[src/rtl/tick_gen_pkg.sv]
// Shared constants and helpers for the game timing-base generator.
// Defaults target a 100 MHz board clock.
package tick_gen_pkg;

    localparam int DEF_CLK_HZ       = 100_000_000;
    localparam int DEF_SMALL_DIV    = 50_000;
    localparam int DEF_SCREEN_DIV   = 500_000_000;
    localparam int DEF_NUM_LEV      = 3;
    localparam int DEF_LEV_BASE_DIV = 300_000_000;
    localparam int DEF_LEV_STEP_DIV = 100_000_000;
    localparam int DEF_CNT_W        = 30;

    // Width of the level index; never narrower than one bit.
    function automatic int lev_w(input int num_lev);
        return (num_lev > 1) ? $clog2(num_lev) : 1;
    endfunction

    // Half-period of the level channel at level k.
    // The caller narrows the result to its counter width.
    function automatic logic [31:0] lev_div(input int unsigned base,
                                            input int unsigned step,
                                            input int unsigned k);
        return base - k * step;
    endfunction

endpackage

[src/rtl/tick_gen_div.sv]
// One divider channel. It either toggles a square wave or emits a one-cycle strobe.
// DIV=0 selects the runtime divisor on div_in.
module tick_div #(
    parameter int DIV    = 2,
    parameter int CNT_W  = 8,
    parameter bit TOGGLE = 1'b1
) (
    input  logic             clk_orig,
    input  logic             rst,
    input  logic             en,
    input  logic             clr,
    input  logic [CNT_W-1:0] div_in,
    output logic             out,
    output logic             strobe
);

    localparam logic [CNT_W-1:0] DIV_FIX = CNT_W'(DIV);

    logic [CNT_W-1:0] cnt;
    logic [CNT_W-1:0] div_eff;
    logic             term;

    assign div_eff = (DIV > 0) ? DIV_FIX : div_in;
    assign term    = (cnt == div_eff - 1'b1);

    // clr outranks the terminal count: the counter restarts and out holds, so no short half-period is produced.
    always_ff @(posedge clk_orig) begin
        if (rst) begin
            cnt    <= '0;
            out    <= 1'b0;
            strobe <= 1'b0;
        end else if (clr) begin
            cnt    <= '0;
            strobe <= 1'b0;
        end else if (en) begin
            if (term) begin
                cnt <= '0;
                if (TOGGLE) begin
                    out    <= ~out;
                    strobe <= ~out;
                end else begin
                    strobe <= 1'b1;
                end
            end else begin
                cnt    <= cnt + 1'b1;
                strobe <= 1'b0;
            end
        end else begin
            strobe <= 1'b0;
        end
    end

endmodule

[src/rtl/tick_gen_bank.sv]
// Timing-base generator: 1 Hz strobe, scan and screen square waves, and a level-dependent mole rate.
// The level button is synchronised into clk_orig and edge-detected.
module tick_gen_bank
    import tick_gen_pkg::*;
#(
    parameter int CLK_HZ       = DEF_CLK_HZ,
    parameter int SMALL_DIV    = DEF_SMALL_DIV,
    parameter int SCREEN_DIV   = DEF_SCREEN_DIV,
    parameter int NUM_LEV      = DEF_NUM_LEV,
    parameter int LEV_BASE_DIV = DEF_LEV_BASE_DIV,
    parameter int LEV_STEP_DIV = DEF_LEV_STEP_DIV,
    parameter int CNT_W        = DEF_CNT_W
) (
    input  logic                        clk_orig,
    input  logic                        rst,
    input  logic                        run,
    input  logic                        lev,
    output logic [lev_w(NUM_LEV)-1:0]   lev_sel,
    output logic                        clk_1hz,
    output logic                        clk_small,
    output logic                        clk_screen,
    output logic                        clk_lev,
    output logic                        lev_tick
);

    localparam int               LEV_W   = lev_w(NUM_LEV);
    localparam logic [LEV_W-1:0] LEV_MAX = LEV_W'(NUM_LEV - 1);

    logic             lev_s1;
    logic             lev_s2;
    logic             lev_s3;
    logic             lev_edge;
    logic [CNT_W-1:0] lev_div_cur;
    logic             hz_out_nc;
    logic             small_stb_nc;
    logic             screen_stb_nc;
    logic             unused_sig;

    // Level changes are taken even while paused, so the player can pick a level before starting.
    always_ff @(posedge clk_orig) begin
        if (rst) begin
            lev_s1  <= 1'b0;
            lev_s2  <= 1'b0;
            lev_s3  <= 1'b0;
            lev_sel <= '0;
        end else begin
            lev_s1 <= lev;
            lev_s2 <= lev_s1;
            lev_s3 <= lev_s2;
            if (lev_edge) begin
                lev_sel <= (lev_sel == LEV_MAX) ? '0 : lev_sel + 1'b1;
            end
        end
    end

    assign lev_edge    = lev_s2 & ~lev_s3;
    assign lev_div_cur = CNT_W'(lev_div(LEV_BASE_DIV, LEV_STEP_DIV, 32'(lev_sel)));

    tick_div #(.DIV(CLK_HZ), .CNT_W(CNT_W), .TOGGLE(1'b0)) u_div_1hz (
        .clk_orig (clk_orig),
        .rst      (rst),
        .en       (run),
        .clr      (1'b0),
        .div_in   ('0),
        .out      (hz_out_nc),
        .strobe   (clk_1hz)
    );

    tick_div #(.DIV(SMALL_DIV), .CNT_W(CNT_W), .TOGGLE(1'b1)) u_div_small (
        .clk_orig (clk_orig),
        .rst      (rst),
        .en       (run),
        .clr      (1'b0),
        .div_in   ('0),
        .out      (clk_small),
        .strobe   (small_stb_nc)
    );

    tick_div #(.DIV(SCREEN_DIV), .CNT_W(CNT_W), .TOGGLE(1'b1)) u_div_screen (
        .clk_orig (clk_orig),
        .rst      (rst),
        .en       (run),
        .clr      (1'b0),
        .div_in   ('0),
        .out      (clk_screen),
        .strobe   (screen_stb_nc)
    );

    // The level channel restarts from zero whenever the level changes.
    tick_div #(.DIV(0), .CNT_W(CNT_W), .TOGGLE(1'b1)) u_div_lev (
        .clk_orig (clk_orig),
        .rst      (rst),
        .en       (run),
        .clr      (lev_edge),
        .div_in   (lev_div_cur),
        .out      (clk_lev),
        .strobe   (lev_tick)
    );

    assign unused_sig = &{1'b0, hz_out_nc, small_stb_nc, screen_stb_nc};

endmodule

[config.mk]
export PLATFORM = asap7
export DESIGN_NAME = tick_gen_bank
export DESIGN_NICKNAME = d
export VERILOG_FILES = /design/src/rtl/tick_gen_pkg.sv /design/src/rtl/tick_gen_div.sv /design/src/rtl/tick_gen_bank.sv
export SDC_FILE = /design/constraint.sdc
export NUM_CORES = 1
export LEC_CHECK = 0
export BUFFER_PORTS_ARGS = -buffer_cell BUFx4_ASAP7_75t_R
export CAP_MARGIN = 20
export CORE_MARGIN = 3
export CORE_UTILIZATION = 40
export CORNER = TC
export DETAILED_ROUTE_END_ITERATION = 8
export PLACE_DENSITY = 0.66
export SLEW_MARGIN = 10
export SYNTH_ARGS = -nofsm -noshare
export SYNTH_HDL_FRONTEND = slang
export SYNTH_SLANG_ARGS = --single-unit
[constraint.sdc]
# times in ps, capacitances in fF
create_clock -name clk_orig -period 350 [get_ports clk_orig]
set_clock_uncertainty 10 [all_clocks]
set_input_delay 70 -clock clk_orig [delete_from_list [all_inputs] [get_ports clk_orig]]
set_output_delay 70 -clock clk_orig [all_outputs]
set_load 1 [all_outputs]
### Word-level counts from Yosys, hierarchy flattened

Index checks and enable logic that the tools add are counted.

* register bits: 130
* bits of input ports: 4
* output and inout port bits: 7
* logic and storage cells: 46

* $add $sub $neg: 7
* multipliers: 1
* eq/ne operators: 5
* multiplexer cells: 6
* bitwise logic cells: 8
* reductions and logical operators: 6

Operator list (number)
* 30-bit by 1-bit adder with 30-bit output (second input constant): 4
* 30-bit 2-to-1 mux: 4
* 30-bit by 16-bit == test with 1-bit output (second input constant): 1
* 30-bit by 27-bit == test with 1-bit output (second input constant): 1
* 30-bit by 29-bit == test with 1-bit output (second input constant): 1
* 30-bit == test: 1
* 29-bit by 29-bit subtractor with 30-bit output (first input constant): 1
* 30-bit by 1-bit subtractor with 30-bit output (second input constant): 1
* 2-bit by 19-bit multiplier with 21-bit output (second input constant): 1
* 1-bit NOT: 7
* 2-bit AND reduction: 2
* 2-bit OR reduction: 2
* 4-bit OR reduction: 1
* 3-bit AND reduction: 1
* 2-bit by 1-bit adder with 2-bit output (second input constant): 1
* 2-bit == test (second input constant): 1
* 2-bit 2-to-1 mux: 1
* 1-bit AND: 1
* 1-bit 2-to-1 mux: 1

### Logic depth before layout (Yosys ltp)

Gate-level depths: netlist of the first run.

* depth after elaboration: 6
* depth in mapped cells: 8
* gate-level depth less buffers: 6

### Modules after synthesis

From an unflattened synthesis of the first run, not the netlist that was laid out.

* cells, all modules: 812
* area, all modules: 110.298 um2

Modules (own cells, without submodules)
* tick_div at u_div_lev: times used 1, cells each 289, area an instance 37.850 um2
* tick_div at u_div_1hz: times used 1, cells each 173, area an instance 23.649 um2
* tick_div at u_div_small: times used 1, cells each 163, area an instance 22.847 um2
* tick_div at u_div_screen: times used 1, cells each 163, area an instance 22.832 um2
* tick_gen_bank: times used 1, cells each 24, area an instance 3.120 um2

### Worst setup path after synthesis of the first run

Ideal clock, no wire load.

* path kind: reg-to-reg
* from: reg u_div_1hz.cnt[1]
* to: reg u_div_1hz.cnt[23]
* library setup time: 14.9 ps
* arrival: 328.1 ps
* data required time: 325.1 ps
* setup slack: -3.0 ps
* cell stages (with the launch flop): 9
* clock period less this slack: 353.0 ps
* cell sequence: DFFHQNx1 OR2x2 OR5x1 BUFx3 OR5x1 BUFx3 OR5x1 XOR2x2 AND2x4

* word-level cells in the longest chain between the ends: 2

RTL lines
* start, declared: line tick_gen_div.sv:19 `logic [CNT_W-1:0] cnt;`
* start signal, assigned: line tick_gen_div.sv:45 `cnt <= cnt + 1'b1;`
* 30-bit by 1-bit adder with 30-bit output / 30-bit by 27-bit == test with 1-bit output (equally long branches): line tick_gen_div.sv:45, tick_gen_div.sv:24
* 30-bit 2-to-1 mux (*): line tick_gen_div.sv:36 `if (term) begin`

Mark *: on every way between the ends. The rest lies on a longest branch, timed or not.
A chain may end at the register's enable or synchronous reset.

### Final worst setup path of the first run

* from: reg u_div_screen.cnt[1]
* to: reg u_div_screen.cnt[28]

* word-level cells in the longest chain between the ends: 2

RTL lines (line)
* start, declared: tick_gen_div.sv:19
* start signal, assigned: tick_gen_div.sv:45
* 30-bit by 1-bit adder with 30-bit output / 30-bit by 29-bit == test with 1-bit output (equally long branches): tick_gen_div.sv:45, tick_gen_div.sv:24
* 30-bit 2-to-1 mux (*): tick_gen_div.sv:36

Marked as above.

==> metrics, run 1 <==
fin crit period=339 ps; global route overflow=0; CTS sink cnt=130; Slew @ Worst Pin=108 ps; layout cell share with drive strength beyond 1=38.7%; # IOs=11; Tot GR Track Use=approximately 4.3%; synthesis-to-finish area growth=16.2%; chip width=21.1 µm; Yosys Warn Count=1; R2R Setup Slk=around 11 ps; cell with the most instances after synthesis=DFFHQNx1; Final period util=97.0%; Final WS setup=10.6 ps; worst r2r path cells=7; placed standard-cell area=100 µm²; asr flop ratio synth=0%; post-CTS resize count=0; Top delay family on crit path=simple AND/OR/NAND/NOR gates; unrepaired setup endpoints after global routing=no; Worst path slowest cell=DFFHQNx1; largest area contributor in the netlist=DFFHQNx1; Worst Path Required=416 ps; initial core utilization=41.4%; post-detailed-routing wire length=1.54 mm; CP startpoint kind=flip-flop; WP buf/inv=1; Slew HR=66.1%; GP Congestion=0.569; initial DRC count=149; Worst-Skew Late Latency=87 ps; clock slew at reported path FFs=15 ps; FMAX=around 2900 MHz; number of CTS-inserted buffers=17; Power Density=about 8800 mW/mm²; clk buf depth=2; Mapped Area=90.6 µm²; PortBufs=10; Yosys top cell area share=41.8%; min-delay src=rst; vias in the first global route=slightly below 6000; CP cell instances=OR5x1, OR3x1, BUFx6f, OR5x1, OR4x1, XOR2x2, AND2x2; reg2reg end=u_div_screen.cnt[28]; flops & latches, synth=130; antenna cells=0; Synth area leaders=DFFHQNx1 42%, XOR2x2 9.2%, OR3x1 7.5%; Root Driver=BUFx4; CP endpoint kind=flip-flop; Vias/cell=around 7.0; die height=21.1 µm; DRC Markers=0; hold-fix buffers at CTS=1; final core occ=48.1%; WL M4=about 83 µm; CP most frequent cell=OR5x1; setup bufs post-CTS=0; sequential element share of the synthesized area=41.8%; htree depth=4; placed cells=~840; top cells by count, synth=130 x DFFHQNx1, 78 x OR3x1, 66 x AND3x1; CORE AREA=219 µm²; row count=54; Synth Flop Type=DFFHQNx1; status=finished clean; wl on M2=644 µm; Synth Instances=664; crit path kind=reg -> reg; Nets=754; worst hold path class=in -> reg; DR WL M3=between 700 and 800 µm; worst slack, placed=-20.8 ps; Total Die Area=443 µm²; Final Max Slew Viols=0; HPWL after detailed placement=roughly 1.1 mm; TritonCTS clock tree=built; ANT nets after route=0; highest fanout seen on the critical path=11; final hold viol count=0; r2r startpoint=u_div_screen.cnt[1]; hold endpoint=lev_s2; # setup viols final=0; Vias=around 6000; post-synth net total=668; post-route insts no fill=871; Crit path largest cell delay=~61 ps; Avg Inst Size Synth=0.137 µm²; routed wire length per instance=1.77 µm; global-route wire length before repair=approximately 2.6 mm; First-pass DRT Iterations=4; Synth cell types=25; Top Layer Used=M5; largest net degree at the start of global routing=67; final instance area=roughly 110 µm²; Pleak=about 110 nW; Worst EP arrival=406 ps; setup total negative slack=0 ps; Max-Cap Viols=0; Max IR drop VDD=2.99 mV; Worst Hold Path Cells=2
## registers in the layout (all words and copies together), names as in the netlist
name	cells
u_div_screen.out	1
lev_sel	2
u_div_1hz.strobe	1
u_div_small.cnt	30
u_div_lev.cnt	30
lev_s2	1
lev_s1	1
u_div_lev.strobe	1
lev_s3	1
u_div_small.out	1
u_div_screen.cnt	30
u_div_1hz.cnt	30
u_div_lev.out	1
## how the worst max path moves through the flow
stage                     depth (start not counted)                    to                start  slack, ps
final                                             7  u_div_screen.cnt[28]  u_div_screen.cnt[1]         11
after floorplan                                   7  u_div_screen.cnt[28]  u_div_screen.cnt[6]          3
after detailed placement                          8     u_div_1hz.cnt[28]                  run        -21
after global routing                              7     u_div_1hz.cnt[25]     u_div_1hz.cnt[2]          3
after CTS                                         7     u_div_1hz.cnt[25]     u_div_1hz.cnt[1]         12
after global placement                            9  u_div_screen.cnt[28]                  run        -18
## kinds of logic (layout without fill, tap and decap cells)
group / Yosys count / in the layout / synth area share, %
compound gates: 43 / 43 / 5.39
simple gates: 378 / 378 / 38.5
buf+inv: 51 / 150 / 3.30
flops: 130 / 130 / 41.8
xor+xnor: 62 / 62 / 11.0
## stage by stage
step | hold slack, ps | total power, mW
3_3_place_gp | 39.6 | 0.490
5_1_grt | 1.50 | 0.943
6_report | 4.69 | 0.922
4_1_cts | 4.37 | 0.927
3_5_place_dp | 40.0 | 0.491
2_1_floorplan | 38.8 | 0.484
## final cells by class
class	instances	area, µm²
clock buffers	25	4.52
inverters	27	1.20
clock inverters	7	0.510
multi-input cells	483	49.7
repair buffers	91	8.33
flip-flops and latches	130	37.9
fillers	1059	114
well taps	108	3.15
## routing by layer
layer | vias up | track usage (%)
M1 | 2509 | -
M2 | 3306 | 9.42
M3 | 231 | 8.80
M4 | 29 | 1.08
M5 | 0 | 1.45
M6 | 0 | 0
M7 | - | 0
## power by group
| group | internal, mW | switching, mW | total [mW] | leakage, nW |
|---|---|---|---|---|
| sequential | 0.446 | 0.00318 | 0.449 | 28.5 |
| combinational | 0.0126 | 0.0154 | 0.0280 | 74.0 |
| clock | 0.266 | 0.179 | 0.445 | 7.10 |
## layout by cell type (no fill, tap or decap)
cell type and n:
DFFHQNx1 130, OR3x1 78, BUFx3 76, AND3x1 66, AND2x2 64, XOR2x2 52, OR4x1 39, NAND2x1 36
OR2x2 33, INVx1 26, OAI21x1 26, OR5x1 22, BUFx10 19, NOR2x1 17, AND4x1 12, BUFx4 11
XNOR2x2 10, AND5x1 7, INVx3 7, OA21x2 5, AO21x1 4, OA211x2 4, BUFx4f 4, BUFx6f 4
AOI21x1 3, AND2x4 2, BUFx2 2, INVx2 1, NOR3x1 1, OA222x2 1, NAND3x1 1
(Power assumes the default switching activity.)
==> run 2, diff against run 1 <==
--- a/config.mk
+++ b/config.mk
@@ -7,10 +7,11 @@
 export LEC_CHECK = 0
 export BUFFER_PORTS_ARGS = -buffer_cell BUFx4_ASAP7_75t_R
 export CAP_MARGIN = 20
-export CORE_MARGIN = 3
+export CORE_MARGIN = 1.2
 export CORE_UTILIZATION = 40
 export CORNER = TC
 export DETAILED_ROUTE_END_ITERATION = 8
+export MAX_ROUTING_LAYER = M5
 export PLACE_DENSITY = 0.66
 export SLEW_MARGIN = 10
 export SYNTH_ARGS = -nofsm -noshare
==> run 2 against run 1 <==
Total power up 7.3%; worst hold slack better by 1.3 ps; setup slack lost 1.4 ps; sequential power about the same; fmax down 0.42%; critical path depth unchanged; utilization decreased by 0.16 points; global-route usage grew 4.0 points; count of clock-buffer cells in the layout is 1 lower; die area decreased by 31%; via count is 0.69% higher; sequential share of layout area shrank 0.41 points; largest cell class unchanged; largest power group is now clock.
==> metrics, run 2 (synthesis results as in run 1) <==
highest fanout seen on the critical path=8 (was 11); First-pass DRT Iterations=4 (unchanged); Tot GR Track Use=8.31% (was 4.29%); Slew HR=70.7% (was 66.1%); combinational share of power=3.0% (about the same); sw frac=20.9% (was 21.4%); Max IR drop VDD=3.12 mV (was 2.99 mV); ANT nets after route=0 (unchanged); number of CTS-inserted buffers=17 (unchanged); vias in the first global route=5961 (was 5882); largest net degree at the start of global routing=67 (unchanged); final hold viol count=0 (unchanged); global route overflow=0 (unchanged); # setup viols final=0 (unchanged); routed wire length per instance=1.76 µm (was 1.77 µm); Slew @ Worst Pin=93.6 ps (was 108 ps); fin crit period=341 ps (was 339 ps); Max-Cap Viols=0 (unchanged); Worst Path Required=410 ps (was 416 ps); die height=17.5 µm (was 21.1 µm); Worst-Skew Late Latency=84 ps (was 87 ps); Vias/cell=6.98 (was 6.97); Total Die Area=305 µm² (was 443 µm²); TritonCTS clock tree=built (unchanged); global-route wire length before repair=2.61 mm (was 2.59 mm); commonest cells after routing, fill and taps aside=130 x DFFHQNx1, 79 x BUFx3, 78 x OR3x1 (was 130 x DFFHQNx1, 78 x OR3x1, 76 x BUFx3); GP Congestion=0.583 (was 0.569); final core occ=48.0% (was 48.1%); Cell Int Power=0.782 mW (was 0.724 mW); Final period util=97.4% (was 97.0%); CTS sink cnt=130 (unchanged); Worst EP arrival=401 ps (was 406 ps); Clk pwr share=51.7% (was 48.3%); Worst path slowest cell=OR5x2 (was DFFHQNx1); Final WS setup=9.17 ps (was 10.6 ps); register share of total power=45.3% (was 48.7%); status=finished clean (unchanged); final instance area=107 µm² (was 105 µm²); worst hold path class=in -> reg (unchanged); Final Max Slew Viols=0 (unchanged); Crit path largest cell delay=70 ps (was 61 ps); PortBufs=10 (unchanged); # IOs=11 (unchanged); unrepaired setup endpoints after global routing=no (unchanged); Vias=6117 (was 6075); Top delay family on crit path=simple AND/OR/NAND/NOR gates (unchanged); row count=55 (was 54); CP startpoint kind=flip-flop (unchanged); initial core utilization=40.8% (was 41.4%); HPWL after detailed placement=1.10 mm (about the same); Hold Slack=5.95 ps (was 4.69 ps); worst slack, placed=-30.1 ps (was -20.8 ps); crit path kind=reg -> reg (unchanged); post-detailed-routing wire length=1.55 mm (was 1.54 mm); clk buf depth=2 (unchanged); Root Driver=BUFx4 (unchanged); DRC Markers=0 (unchanged); synthesis-to-finish area growth=17.6% (was 16.2%); Pleak=112 nW (was 110 nW); total power=0.989 mW (was 0.922 mW); placed standard-cell area=100 µm² (about the same); Nets=757 (was 754); Power Density=9280 mW/mm² (was 8750 mW/mm²); htree depth=4 (unchanged); FMAX=2930 MHz (was 2950 MHz); WP buf/inv=1 (unchanged); chip width=17.5 µm (was 21.1 µm); CP cell instances=OR2x2, OR5x2, OR5x1, BUFx3, OR3x1, XOR2x2, AND2x2 (was OR5x1, OR3x1, BUFx6f, OR5x1, OR4x1, XOR2x2, AND2x2); switching pwr=0.207 mW (was 0.197 mW); initial DRC count=153 (was 149); fill count=1082 (was 1059); most common cell after layout, fill and taps aside=DFFHQNx1 (unchanged); CP endpoint kind=flip-flop (unchanged); layout cell share with drive strength beyond 1=39.0% (was 38.7%); clock slew at reported path FFs=15 ps (about the same); CORE AREA=222 µm² (was 219 µm²); antenna cells=0 (unchanged)
[run 2: final cells by class]
cell class | instances | area [µm²] | share of cell area (%)
multi-input cells | 483 | 49.8 | 46.7
clock buffers | 24 | 5.23 | 4.91
well taps | 110 | 3.21 | 3.01
clock inverters | 8 | 0.671 | 0.629
inverters | 27 | 1.20 | 1.12
flip-flops and latches | 130 | 37.9 | 35.6
repair buffers | 94 | 8.59 | 8.06
[run 2: power by group through the flow]
stage               logic, mW  clock network (mW)  registers, mW
floorplan              0.0214                   0          0.462
global placement       0.0288                   0          0.462
detailed placement     0.0291                   0          0.462
CTS                    0.0292               0.516          0.448
global route           0.0312               0.532          0.448
finish                 0.0296               0.511          0.448
[run 2: stage by stage]
step	setup TNS (ps)	cells
final	0	876
after global routing	0	876
after CTS	0	873
after detailed placement	-563	841
after global placement	-428	841
after floorplan	0	664
[run 2: final timing paths]
kind / startpoint / end / slack [ps] / cells past startpoint
max: u_div_1hz.cnt[1] / u_div_1hz.cnt[19] / 9 / 7
min: rst / lev_s3 / 6 / 2
max reg2reg: u_div_1hz.cnt[1] / u_div_1hz.cnt[19] / 9 / 7
min reg2reg: lev_s1 / lev_s2 / 39 / 1
[run 2: repair_timing]
| action | in CTS | in global routing |
|---|---|---|
| hold buffers | 0 | 1 |
| setup buffers | 0 | 2 |
| endpoints found under the hold margin | 0 | 1 |
| resized for setup | 0 | 1 |
| endpoints found under the setup margin | 0 | 3 |
[run 2: metal layers]
metal	GRT usage [%]	vias up	wire [µm]
M1	-	2515	-
M2	13.9	3347	626
M3	13.4	228	797
M4	2.03	27	94
M5	1.74	0	26
M6	-	0	0
M7	-	-	0
[run 2: worst register-to-register path, stage by stage (launching register included)]
cell and delay, ps:
DFFHQNx1 53, OR2x2 29, OR5x2 71, OR5x1 56, BUFx3 25, OR3x1 31, XOR2x2 34, AND2x2 19
